--- config.mk ---
export PLATFORM = ihp-sg13g2
export DESIGN_NAME = game_timer_ctrl
export DESIGN_NICKNAME = d
export VERILOG_FILES = /design/src/rtl/game_timer_ctrl.sv
export SDC_FILE = /design/constraint.sdc
export NUM_CORES = 1
export LEC_CHECK = 0
export ABC_AREA = 1
export BUFFER_PORTS_ARGS = -buffer_cell sg13g2_buf_4
export CAP_MARGIN = 0
export CORE_AREA = 18 18 152 155
export CTS_BUF_LIST = sg13g2_buf_4
export DETAILED_ROUTE_END_ITERATION = 8
export DIE_AREA = 0 0 170 173
export GPL_TIMING_DRIVEN = 0
export PLACE_DENSITY = 0.59
export SYNTH_ARGS = -nofsm -noshare
export SYNTH_HDL_FRONTEND = slang
export SYNTH_SLANG_ARGS = --single-unit
--- constraint.sdc ---
create_clock -name clk -period 5.2 [get_ports clk]
set_clock_uncertainty 0.1 [all_clocks]
set_input_delay 0 -clock clk [delete_from_list [all_inputs] [get_ports clk]]
set_output_delay 0 -clock clk [all_outputs]
set_load 0.01 [all_outputs]
--- src/rtl/game_timer_ctrl.sv ---
// game_timer_ctrl: HUD "TIME" sequencer.
// Counts game seconds down from START_SECONDS and drives the two BCD digits.
// Blinks the TIME header while time is low, and flags time-up to the game FSM.
//
// state    | meaning
// ---------+--------------------------------------------------------------
// IDLE     | after reset, count frozen, waiting for startGame
// RUN      | prescaler running, count decrements once per game second
// PAUSE    | prescaler, count and blink phase held while pauseReq is high
// EXPIRED  | count reached zero, timeOver high until startGame or reset
module game_timer_ctrl #(
    parameter int CLK_FREQ_HZ   = 31_500_000,
    parameter int START_SECONDS = 99,
    parameter int WARN_SECONDS  = 10,
    parameter int BONUS_SECONDS = 5,
    parameter int BLINK_HALF    = CLK_FREQ_HZ / 4
) (
    input  logic       clk,
    input  logic       resetN,
    input  logic       startGame,
    input  logic       pauseReq,
    input  logic       bonusPulse,
    output logic [3:0] tensDigit,
    output logic [3:0] unitsDigit,
    output logic       headerVisible,
    output logic       warning,
    output logic       timeUp,
    output logic       timeOver
);

    localparam int PRESC_W = (CLK_FREQ_HZ > 1) ? $clog2(CLK_FREQ_HZ) : 1;
    localparam int BLINK_W = (BLINK_HALF > 1) ? $clog2(BLINK_HALF) : 1;

    localparam logic [PRESC_W-1:0] PRESC_LAST  = PRESC_W'(CLK_FREQ_HZ - 1);
    localparam logic [BLINK_W-1:0] BLINK_LAST  = BLINK_W'(BLINK_HALF - 1);
    localparam logic [6:0]         START_CNT   = 7'(START_SECONDS);
    localparam logic [6:0]         WARN_CNT    = 7'(WARN_SECONDS);
    localparam logic [7:0]         BONUS_ADD   = 8'(BONUS_SECONDS);
    localparam logic [7:0]         MAX_CNT     = 8'd99;
    localparam logic [3:0]         START_TENS  = 4'(START_SECONDS / 10);
    localparam logic [3:0]         START_UNITS = 4'(START_SECONDS % 10);

    typedef enum logic [1:0] {
        ST_IDLE    = 2'd0,
        ST_RUN     = 2'd1,
        ST_PAUSE   = 2'd2,
        ST_EXPIRED = 2'd3
    } state_t;

    state_t             state;
    state_t             state_next;
    logic [6:0]         count;
    logic [6:0]         count_next;
    logic [PRESC_W-1:0] presc;
    logic [PRESC_W-1:0] presc_next;
    logic [BLINK_W-1:0] blink;
    logic [7:0]         sum;
    logic               tick;
    logic               time_up_next;
    logic               warn_now;

    // State register.
    always_ff @(posedge clk or negedge resetN) begin
        if (!resetN) begin
            state <= ST_IDLE;
        end else begin
            state <= state_next;
        end
    end

    // Next state, prescaler/tick and saturating count update.
    // A pause request stops the prescaler in the same cycle it is seen, so the
    // prescaler phase is preserved exactly across the pause.
    always_comb begin
        state_next   = state;
        count_next   = count;
        presc_next   = presc;
        tick         = 1'b0;
        time_up_next = 1'b0;
        sum          = {1'b0, count};
        if (startGame) begin
            state_next = ST_RUN;
            count_next = START_CNT;
            presc_next = '0;
        end else begin
            case (state)
                ST_RUN: begin
                    if (!pauseReq) begin
                        tick       = (presc == PRESC_LAST);
                        presc_next = tick ? '0 : presc + PRESC_W'(1);
                    end
                    sum = {1'b0, count} + (bonusPulse ? BONUS_ADD : 8'd0) - {7'd0, tick};
                    count_next = (sum > MAX_CNT) ? 7'd99 : sum[6:0];
                    if (sum == 8'd0) begin
                        state_next   = ST_EXPIRED;
                        time_up_next = 1'b1;
                    end else if (pauseReq) begin
                        state_next = ST_PAUSE;
                    end
                end
                ST_PAUSE: begin
                    if (!pauseReq) begin
                        state_next = ST_RUN;
                    end
                end
                default: begin
                end
            endcase
        end
    end

    // Low-time condition from the current count, registered below with the digits.
    always_comb begin
        warn_now = 1'b0;
        if ((state == ST_RUN) || (state == ST_PAUSE)) begin
            warn_now = (count <= WARN_CNT) && (count != 7'd0);
        end
    end

    // Count, prescaler, time-up pulse and registered display outputs.
    always_ff @(posedge clk or negedge resetN) begin
        if (!resetN) begin
            count      <= START_CNT;
            presc      <= '0;
            timeUp     <= 1'b0;
            tensDigit  <= START_TENS;
            unitsDigit <= START_UNITS;
            warning    <= 1'b0;
        end else begin
            count      <= count_next;
            presc      <= presc_next;
            timeUp     <= time_up_next;
            tensDigit  <= 4'(count / 7'd10);
            unitsDigit <= 4'(count % 7'd10);
            warning    <= warn_now;
        end
    end

    // Header blink: restarts visible when warning rises, freezes in PAUSE,
    // and is forced visible whenever the warning is not blinking in RUN.
    // Keyed on warn_now so headerVisible settles in the same cycle as warning.
    always_ff @(posedge clk or negedge resetN) begin
        if (!resetN) begin
            blink         <= '0;
            headerVisible <= 1'b1;
        end else if (startGame) begin
            blink         <= '0;
            headerVisible <= 1'b1;
        end else if ((state == ST_RUN) && warn_now) begin
            if (!warning) begin
                blink         <= '0;
                headerVisible <= 1'b1;
            end else if (blink == BLINK_LAST) begin
                blink         <= '0;
                headerVisible <= ~headerVisible;
            end else begin
                blink <= blink + BLINK_W'(1);
            end
        end else if (state != ST_PAUSE) begin
            blink         <= '0;
            headerVisible <= 1'b1;
        end
    end

    assign timeOver = (state == ST_EXPIRED);

endmodule

After elaboration in Yosys (flattened, before gate mapping)
Index checks and enable logic that the tools add are counted.
W data, S select, Z words.
{ "totals": {"register_bits": 68, "out_inout_bits": 12, "input_bits": 5, "elab_cells": 69} }
{ "classes": {"bitwise_logic": 1, "n_reduce_logical": 11, "eq_ne": 10, "div": 2, "n_lt_le_gt_ge": 2, "n_mux": 30, "add_sub_neg": 4} }
{ "ops": {"columns": ["cell", "n"], "rows": [
  ["$mux W23", 5],
  ["$mux W25", 4],
  ["$add A25 B1 Y25 const B", 1],
  ["$eq A25 B25 Y1 const B", 1],
  ["$add A23 B1 Y23 const B", 1],
  ["$eq A23 B23 Y1 const B", 1],
  ["$mux W7", 3],
  ["$mux W1", 12],
  ["$add A7 B3 Y8", 1],
  ["$gt A8 B7 Y1 const B", 1],
  ["$logic_not A8 Y1", 1],
  ["$mux W2", 4],
  ["$sub A8 B1 Y8", 1],
  ["$div A7 B4 Y7 const B", 1],
  ["$le A7 B4 Y1 const B", 1],
  ["$mod A7 B4 Y7 const B", 1],
  ["$reduce_bool A7 Y1", 1],
  ["$reduce_bool A3 Y1", 2],
  ["$eq A2 B2 Y1 const B", 2],
  ["$ne A2 B2 Y1 const B", 2],
  ["$ne A4 B3 Y1 const B", 1],
  ["$ne A4 B4 Y1 const B", 1],
  ["$pmux W2 S2", 1],
  ["$reduce_and A2 Y1", 2],
  ["other kinds (8)", 9]
]} }

Depth between registers and ports, before layout
Gate-level depths: netlist of the first run.
{ "depth": {"ltp_word": 9, "ltp_mapped": 23, "ltp_nobuf": 23} }

Worst setup path before layout of the first run
Ideal clock, no wire load.
{ "synth_path": {"path_type": "flip-flop to flip-flop", "startpoint": "register presc[11]", "endpoint": "register state[0]", "setup_ns": 0.119, "arrival_ns": 1.611, "required_ns": 4.981, "synth_period_minus_slack_ns": 1.831, "slack_ns": 3.369, "stages_incl_launch_ff": 19, "n_path_buf": 0, "cell_sequence": "dfrbpq_1 inv_1 nand2_1 nor2_2 nand2_2 nor2_2 nand4_1 xnor2_1 nand3_1 nand2_2 nand3_1 and2_1 nor2_2 nor2b_2 nand2_2 nand2_2 nand2_2 nand2_2 nand2_2"} }
{ "synth_between": {"elab_chain_len": 9, "elab_cells_between_ends": 11, "cone_classes": "add/sub: 1; eq/ne: 2; mux: 6; reduce/logical: 2"} }
{ "synth_rtl": {"columns": ["item", "line_no", "source"], "rows": [
  ["start: declaration", "54", "logic [PRESC_W-1:0] presc;"],
  ["start signal: assignment", "131", "presc <= presc_next;"],
  ["$eq A25 B25 Y1 (*)", "89", "tick = (presc == PRESC_LAST);"],
  ["$mux W1 (*)", "88", "if (!pauseReq) begin"],
  ["$mux W1 (*)", "86", "case (state)"],
  ["$mux W1 (*)", "81", "if (startGame) begin"],
  ["$sub A8 B1 Y8 (*)", "92", "sum = {1'b0, count} + (bonusPulse ? BONUS_ADD : 8'd0) - {7'd0, tick};"],
  ["$logic_not A8 Y1 (*)", "94", "if (sum == 8'd0) begin"],
  ["$mux W2", "94", null],
  ["$pmux W2 S2", "86", null],
  ["$mux W2", "81", null],
  ["end signal: assignment", "67", "state <= state_next;"],
  ["end: declaration", "50", "state_t state;"]
]} }
Mark *: on every way between the ends. The rest lies on a longest branch, timed or not. The select of a mux whose other input is x is not followed.
A chain may end at the register's enable or synchronous reset.

Worst setup path after layout of the first run
Ends and elaborated chain as after synthesis.

==> qor.txt, run 1 <==
TritonRoute pass-1 iters - 4
post-synthesis cell type count - 30
total gr overflow - 0
Seq pwr share - 54.5%
GPL Wtd Cong - 0.4612
Die Y - 173 µm
Tapcells - 0
max-fanout violation count - 1
Setup crit end kind - flip-flop
clock root cell - buf_4
Pwr Total - 1.486 mW
post-route cell area - 7757 µm²
maxcap violations - 0
hpwl dp - 9016 µm
Slew @ Worst Pin - 0.3809 ns
fillcell total - 1145
Worst R2R Setup Slack - 3.06 ns
Peak supply drop - 0.001708 V
Cell Count, Final, Fillers Out - 561
Util after Layout - 42.72%
Die Area - 29410 µm²
Net Sw Frac - 26.78%
Top Ports - 17
commonest non-fill, non-tap cell in the layout - inv_1
all-layer global routing usage - 5.848%
violated checks - max-fanout violations
Core Box Area - 18160 µm²
Seq cells post-synth - 68
first-pass GRT wire length - 19930 µm
FF-to-FF End - state[0]$_DFFE_PN0P_
residual DRC count - 0
Worst Path Max Fanout - 4
worst skew pair latency - 0.29 ns
Final ANT Viol Nets - 0
Layout Area Growth over Synthesis - 10.92%
Comb pwr share - 28.0%
Avg Cell Area, Syn - 14.21 µm²
DP Cell Count - 527
cell area after synthesis - 6993 µm²
vias after detailed routing - 3323
largest net degree at the start of global routing - 17
Setup WS pre-CTS - 3.086 ns
CP required - 5.28 ns
Leak - 675.0 nW
initial DRC count - 110
Setup TNS - 0 ns
switching power - 0.3979 mW
Worst R2R Start - presc[11]$_DFFE_PN0P_
antenna cells - 0
Pint - 1.087 mW
outcome - complete, but fails checks
Post CTS Setup Buffer Count - 0
clock network fraction of total power - 17.4%
WL/cell - 21.07 µm
share of layout cells above drive strength 1 - 14.26%
worst reg2reg path depth - 18
synth warn - 1
placed cell areas - 7363 µm²
CTS tree - built
Syn Nets - 497
Slew Limit Fails - 0
Die W - 170 µm
CP Class - flip-flop to flip-flop
period utilization - 41.06%
slew margin rel. - 84.81%
vias in the first global route - 3374
Hold Fails Final Rpt - 0
Critical Path AT - 2.21 ns
# setup viols final - 0
register area - 3331 µm²
CTS clk-pin slew, worst paths - 0.04 ns
cell count after synthesis - 492
Power per Cell Area - 191.6 nW/µm²
area occupied by multi-input gates - 3119 µm²
Worst Setup EP - state[0]$_DFFE_PN0P_
via density per instance - 5.923
worst min path class - flip-flop to flip-flop
final hold slack - 0.1788 ns
Port Buffers - 16
CP startpoint - presc[11]$_DFFE_PN0P_
Initial Utilization - 38.51%
sequential fraction of the synthesis area - 47.64%
CTS resizes - 0
Startpoint Class - flip-flop
htree depth - 4
clk sinks - 68
CTS buffer count - 17
Final min period - 2.135 ns
nets - 556
# rows - 36
unrepaired setup endpoints after global routing - false
most frequent cells in the layout - inv_1 (87), dfrbpq_1 (68), nor2_1 (62), nand2_1 (52), o21ai_1 (45)
initial antenna violation count - 0
Routed WL - 11820 µm
CTS max path bufs - 2
fin worst setup slack - 3.065 ns
fmax - 0.4683 GHz
cell type report:
type / instances / area share [%]
flip-flops and latches: 68 / 42.95
multi-input cells: 336 / 40.21
repair buffers: 40 / 5.825
inverters: 80 / 5.731
clock buffers: 17 / 3.181
plain buffers: 8 / 1.263
clock inverters: 12 / 0.8421
cells in the mapped netlist (all sizes together):
library cell / instances / share of area (%)
dfrbpq: 68 / 48
xnor2: 9 / 1.9
nand3: 29 / 3.8
buf: 8 / 1.4
nor4: 7 / 1.6
nor2b: 11 / 1.6
nor2: 73 / 8.1
and2: 2 / 0.26
nand4: 12 / 1.9
nand3b: 1 / 0.18
xor2: 5 / 1.0
a21oi: 27 / 3.6
nand2b: 8 / 1.0
o21ai: 45 / 5.8
nand2: 70 / 8.2
a22oi: 1 / 0.16
a221oi: 5 / 1.0
and3: 1 / 0.18
a21o: 3 / 0.54
inv: 80 / 6.4
nor3: 27 / 3.7
metal layers:
layer	wire length, µm	GRT usage (%)	vias to the layer above
Metal5	0	0	-
Metal1	-	-	1786
Metal4	170	0	2
Metal3	5109	9.152	39
Metal2	6542	14.81	1496
state kept, by name, summed over array words and instances, names as in the netlist, 2 cells and up:
register / flops
presc: 25
blink: 23
count: 7
tensDigit: 4
unitsDigit: 4
state: 2
what timing repair did:
item / 4_1_cts / 5_1_grt
endpoints found under the setup margin: 0 / 0
hold buffers: 5 / 0
hold endpoints to repair: 21 / 0
how the worst min path moves through the flow:
stage / startpoint / to / slack, ns / depth (start not counted)
after floorplan: resetN / blink[0]$_DFFE_PN0P_ / -0.003 / 0
after global placement: timeUp$_DFF_PN0_ / timeUp / 0.13 / 1
after detailed placement: timeUp$_DFF_PN0_ / timeUp / 0.13 / 1
after CTS: count[0]$_DFFE_PN1P_ / unitsDigit[0]$_DFF_PN1_ / 0.18 / 0
after global routing: count[0]$_DFFE_PN1P_ / unitsDigit[0]$_DFF_PN1_ / 0.19 / 0
final: count[0]$_DFFE_PN1P_ / unitsDigit[0]$_DFF_PN1_ / 0.18 / 0
power groups by stage:
stage / clock network (mW) / logic, mW / registers (mW)
after detailed placement: 0 / 0.410 / 0.820
after global placement: 0 / 0.398 / 0.819
after CTS: 0.268 / 0.416 / 0.810
after global routing: 0.289 / 0.462 / 0.813
final: 0.259 / 0.417 / 0.810
after floorplan: 0 / 0.297 / 0.820
cells by family after synthesis:
| logic type | share of synthesized area (%) |
|---|---|
| flip-flops | 47.64 |
| AO/OA/AOI/OAI | 11.16 |
| buffers and inverters | 7.758 |
| XOR/XNOR | 2.906 |
| AND/OR/NAND/NOR | 30.54 |
worst max-delay path, stage by stage, from the launching register on:
cell and delay (ns):
dfrbpq_1 0.21, inv_1 0.07, nand2_1 0.07, nor2_2 0.07
nand2_2 0.05, nor2_2 0.10, nand4_1 0.21, xnor2_1 0.18
nand3_1 0.12, nand2_2 0.06, nand3_1 0.17, and2_1 0.14
nor2_2 0.07, nor2b_2 0.12, nand2_2 0.08, nand2_2 0.05
nand2_2 0.07, nand2_2 0.04, nand2_2 0.04
Power figures use the tool's default switching activity.
==> inputs of run 2 (changes only) <==
clock period = 2.05 ns   (was 5.2 ns; I/O delays follow)
==> run 2 against run 1 <==
The run ends with max-fanout violations, negative setup slack unresolved. Clock power grew to 2.5 times the previous value. Design area grew 6.8%. Worst setup slack lost 3.1 ns. Sequential share of layout area shrank 2.3 points. Final cell count grew 9.1%. Clock-buffer cell count is the same. Critical path type unchanged. Largest cell class unchanged.
==> qor.txt, run 2 (synthesis gave the netlist of run 1 again) <==
outcome - complete, but fails checks
violated checks - max-fanout violations, negative setup slack
maxcap violations - 0
post-route cell area - 8283 µm²
biggest regs - presc x25, blink x23, count x7
Metal4 WL - 359 µm
Cell Count, Final, Fillers Out - 612
hpwl dp - 9016 µm
crit path cell chain - nand2_2, nor2b_2, nand2_2, buf_1, nor4_2, nand3_1, inv_2, nand3_1, nor2_2, nand4_1, nor4_2, buf_1, nand4_1, o21ai_1
initial antenna violation count - 0
share of layout cells above drive strength 1 - 20.92%
Setup crit end kind - flip-flop
# setup viols final - 1
period utilization - 100.3%
Port Buffers - 16
antenna cells - 0
Leak - 647.8 nW
Hold Fails Final Rpt - 0
worst min path class - flip-flop to flip-flop
CP required - 2.12 ns
placed cell areas - 7363 µm²
Worst Path Max Fanout - 4
first-pass GRT wire length - 20020 µm
Power per Cell Area - 467.9 nW/µm²
Top Ports - 17
most flop-heavy register - presc
Die W - 170 µm
fillcell total - 1124
via density per instance - 5.796
CTS clk-pin slew, worst paths - 0.04 ns
worst skew pair latency - 0.29 ns
Core Box Area - 18160 µm²
critical path buffer and inverter count - 3
Min-Delay Startpoint - count[0]$_DFFE_PN1P_
CP Class - flip-flop to flip-flop
Routed WL - 12500 µm
nets - 607
Pwr Total - 3.875 mW
Metal3 WL - 5218 µm
total gr overflow - 0
GPL Wtd Cong - 0.4612
Metal2 Routed Length - 6893 µm
# rows - 36
slew margin rel. - 84.87%
Slew @ Worst Pin - 0.3794 ns
most frequent cells in the layout - inv_1 (82), buf_1 (72), nor2_1 (60), dfrbpq_1 (50), o21ai_1 (45)
Initial Utilization - 38.51%
vias after detailed routing - 3547
Layout Area Growth over Synthesis - 18.45%
clk sinks - 68
Worst R2R Setup Slack - -0.006 ns
final hold slack - 0.1904 ns
unrepaired setup endpoints after global routing - true
clock root cell - buf_4
CP startpoint - presc[1]$_DFFE_PN0P_
TritonRoute pass-1 iters - 4
register area - 3364 µm²
Tapcells - 0
vias in the first global route - 3389
CTS tree - built
Die Y - 173 µm
fin worst setup slack - -0.006274 ns
fmax - 0.4863 GHz
Worst path slowest cell - nor4_2
WL/cell - 20.43 µm
area occupied by multi-input gates - 3219 µm²
Startpoint Class - flip-flop
Critical Path AT - 2.12 ns
crit-path leading delay family - simple AND/OR/NAND/NOR gates
Slew Limit Fails - 0
residual DRC count - 0
commonest non-fill, non-tap cell in the layout - inv_1
DP Cell Count - 527
max reg flops - 25
Die Area - 29410 µm²
critical path's largest stage delay - 0.27 ns
CTS buffer count - 17
max-fanout violation count - 1
htree depth - 4
Final min period - 2.056 ns
largest net degree at the start of global routing - 17
initial DRC count - 119
all-layer global routing usage - 5.879%
Final ANT Viol Nets - 0
Peak supply drop - 0.004766 V
Worst R2R Start - presc[1]$_DFFE_PN0P_
CTS max path bufs - 2
-- run 2: cell types whose count changed in the layout (fill, tap and decap cells not counted), sizes merged --
cell  delta
buf     +51
-- run 2: final cells by class --
| class | instances | area share (%) |
|---|---|---|
| sequential | 68 | 40.61 |
| multi-input combinational | 336 | 38.86 |
| timing repair buffer | 91 | 10.05 |
| inverter | 80 | 5.520 |
| clock buffer | 17 | 2.979 |
| buffer | 8 | 1.183 |
| clock inverter | 12 | 0.7886 |
-- run 2: per-layer routing --
| metal | vias to the layer above | global-route usage (%) | part of all wire [%] |
|---|---|---|---|
| Metal1 | 1896 | - | - |
| Metal2 | 1574 | 14.87 | 55 |
| Metal3 | 70 | 9.164 | 42 |
| Metal4 | 7 | 0.06058 | 2.9 |
| Metal5 | - | 0 | 0.26 |
-- run 2: where the power goes --
part           internal [mW]  total (mW)  switching [mW]
combinational          0.483        1.16           0.679
sequential              2.02        2.06          0.0395
clock                  0.319       0.653           0.334
total                   2.82        3.88            1.05
-- run 2: metrics by stage --
step / util [%] / setup slack, ns / TNS [ns]
floorplan: - / 0.2194 / 0
finish: 45.61 / -0.006274 / -0.006274
CTS: 42.92 / 0.005319 / 0
global placement: 39.79 / -0.005981 / -0.005981
global route: 45.61 / -0.1674 / -1.310
detailed placement: 40.55 / -0.06438 / -0.1095
-- run 2: path summary, 6_finish.rpt --
check                                     endpoint  depth (start not counted)
setup / recovery             presc[24]$_DFFE_PN0P_                         14
hold / removal             unitsDigit[0]$_DFF_PN1_                          0
setup reg to reg             presc[24]$_DFFE_PN0P_                         14
hold reg to reg            unitsDigit[0]$_DFF_PN1_                          0
max in group asynchronous   tensDigit[0]$_DFF_PN1_                          5
min in group asynchronous     count[0]$_DFFE_PN1P_                          3
-- run 2: worst register-to-register path, stage by stage (launching register included) --
cell      delay [ns]
dfrbpq_2        0.19
nand2_2         0.06
nor2b_2         0.06
nand2_2         0.09
buf_1           0.09
nor4_2          0.16
nand3_1         0.16
inv_2           0.06
nand3_1         0.11
nor2_2          0.10
nand4_1         0.20
nor4_2          0.27
buf_1           0.13
nand4_1         0.09
o21ai_1         0.06
-- run 2: repair_timing --
item                       CTS  global route
setup buffers                4            47
setup endpoints to repair    4            24
resized for setup            0            48
hold endpoints to repair    21             0
pin swaps                    4            29
hold buffers                 5             0
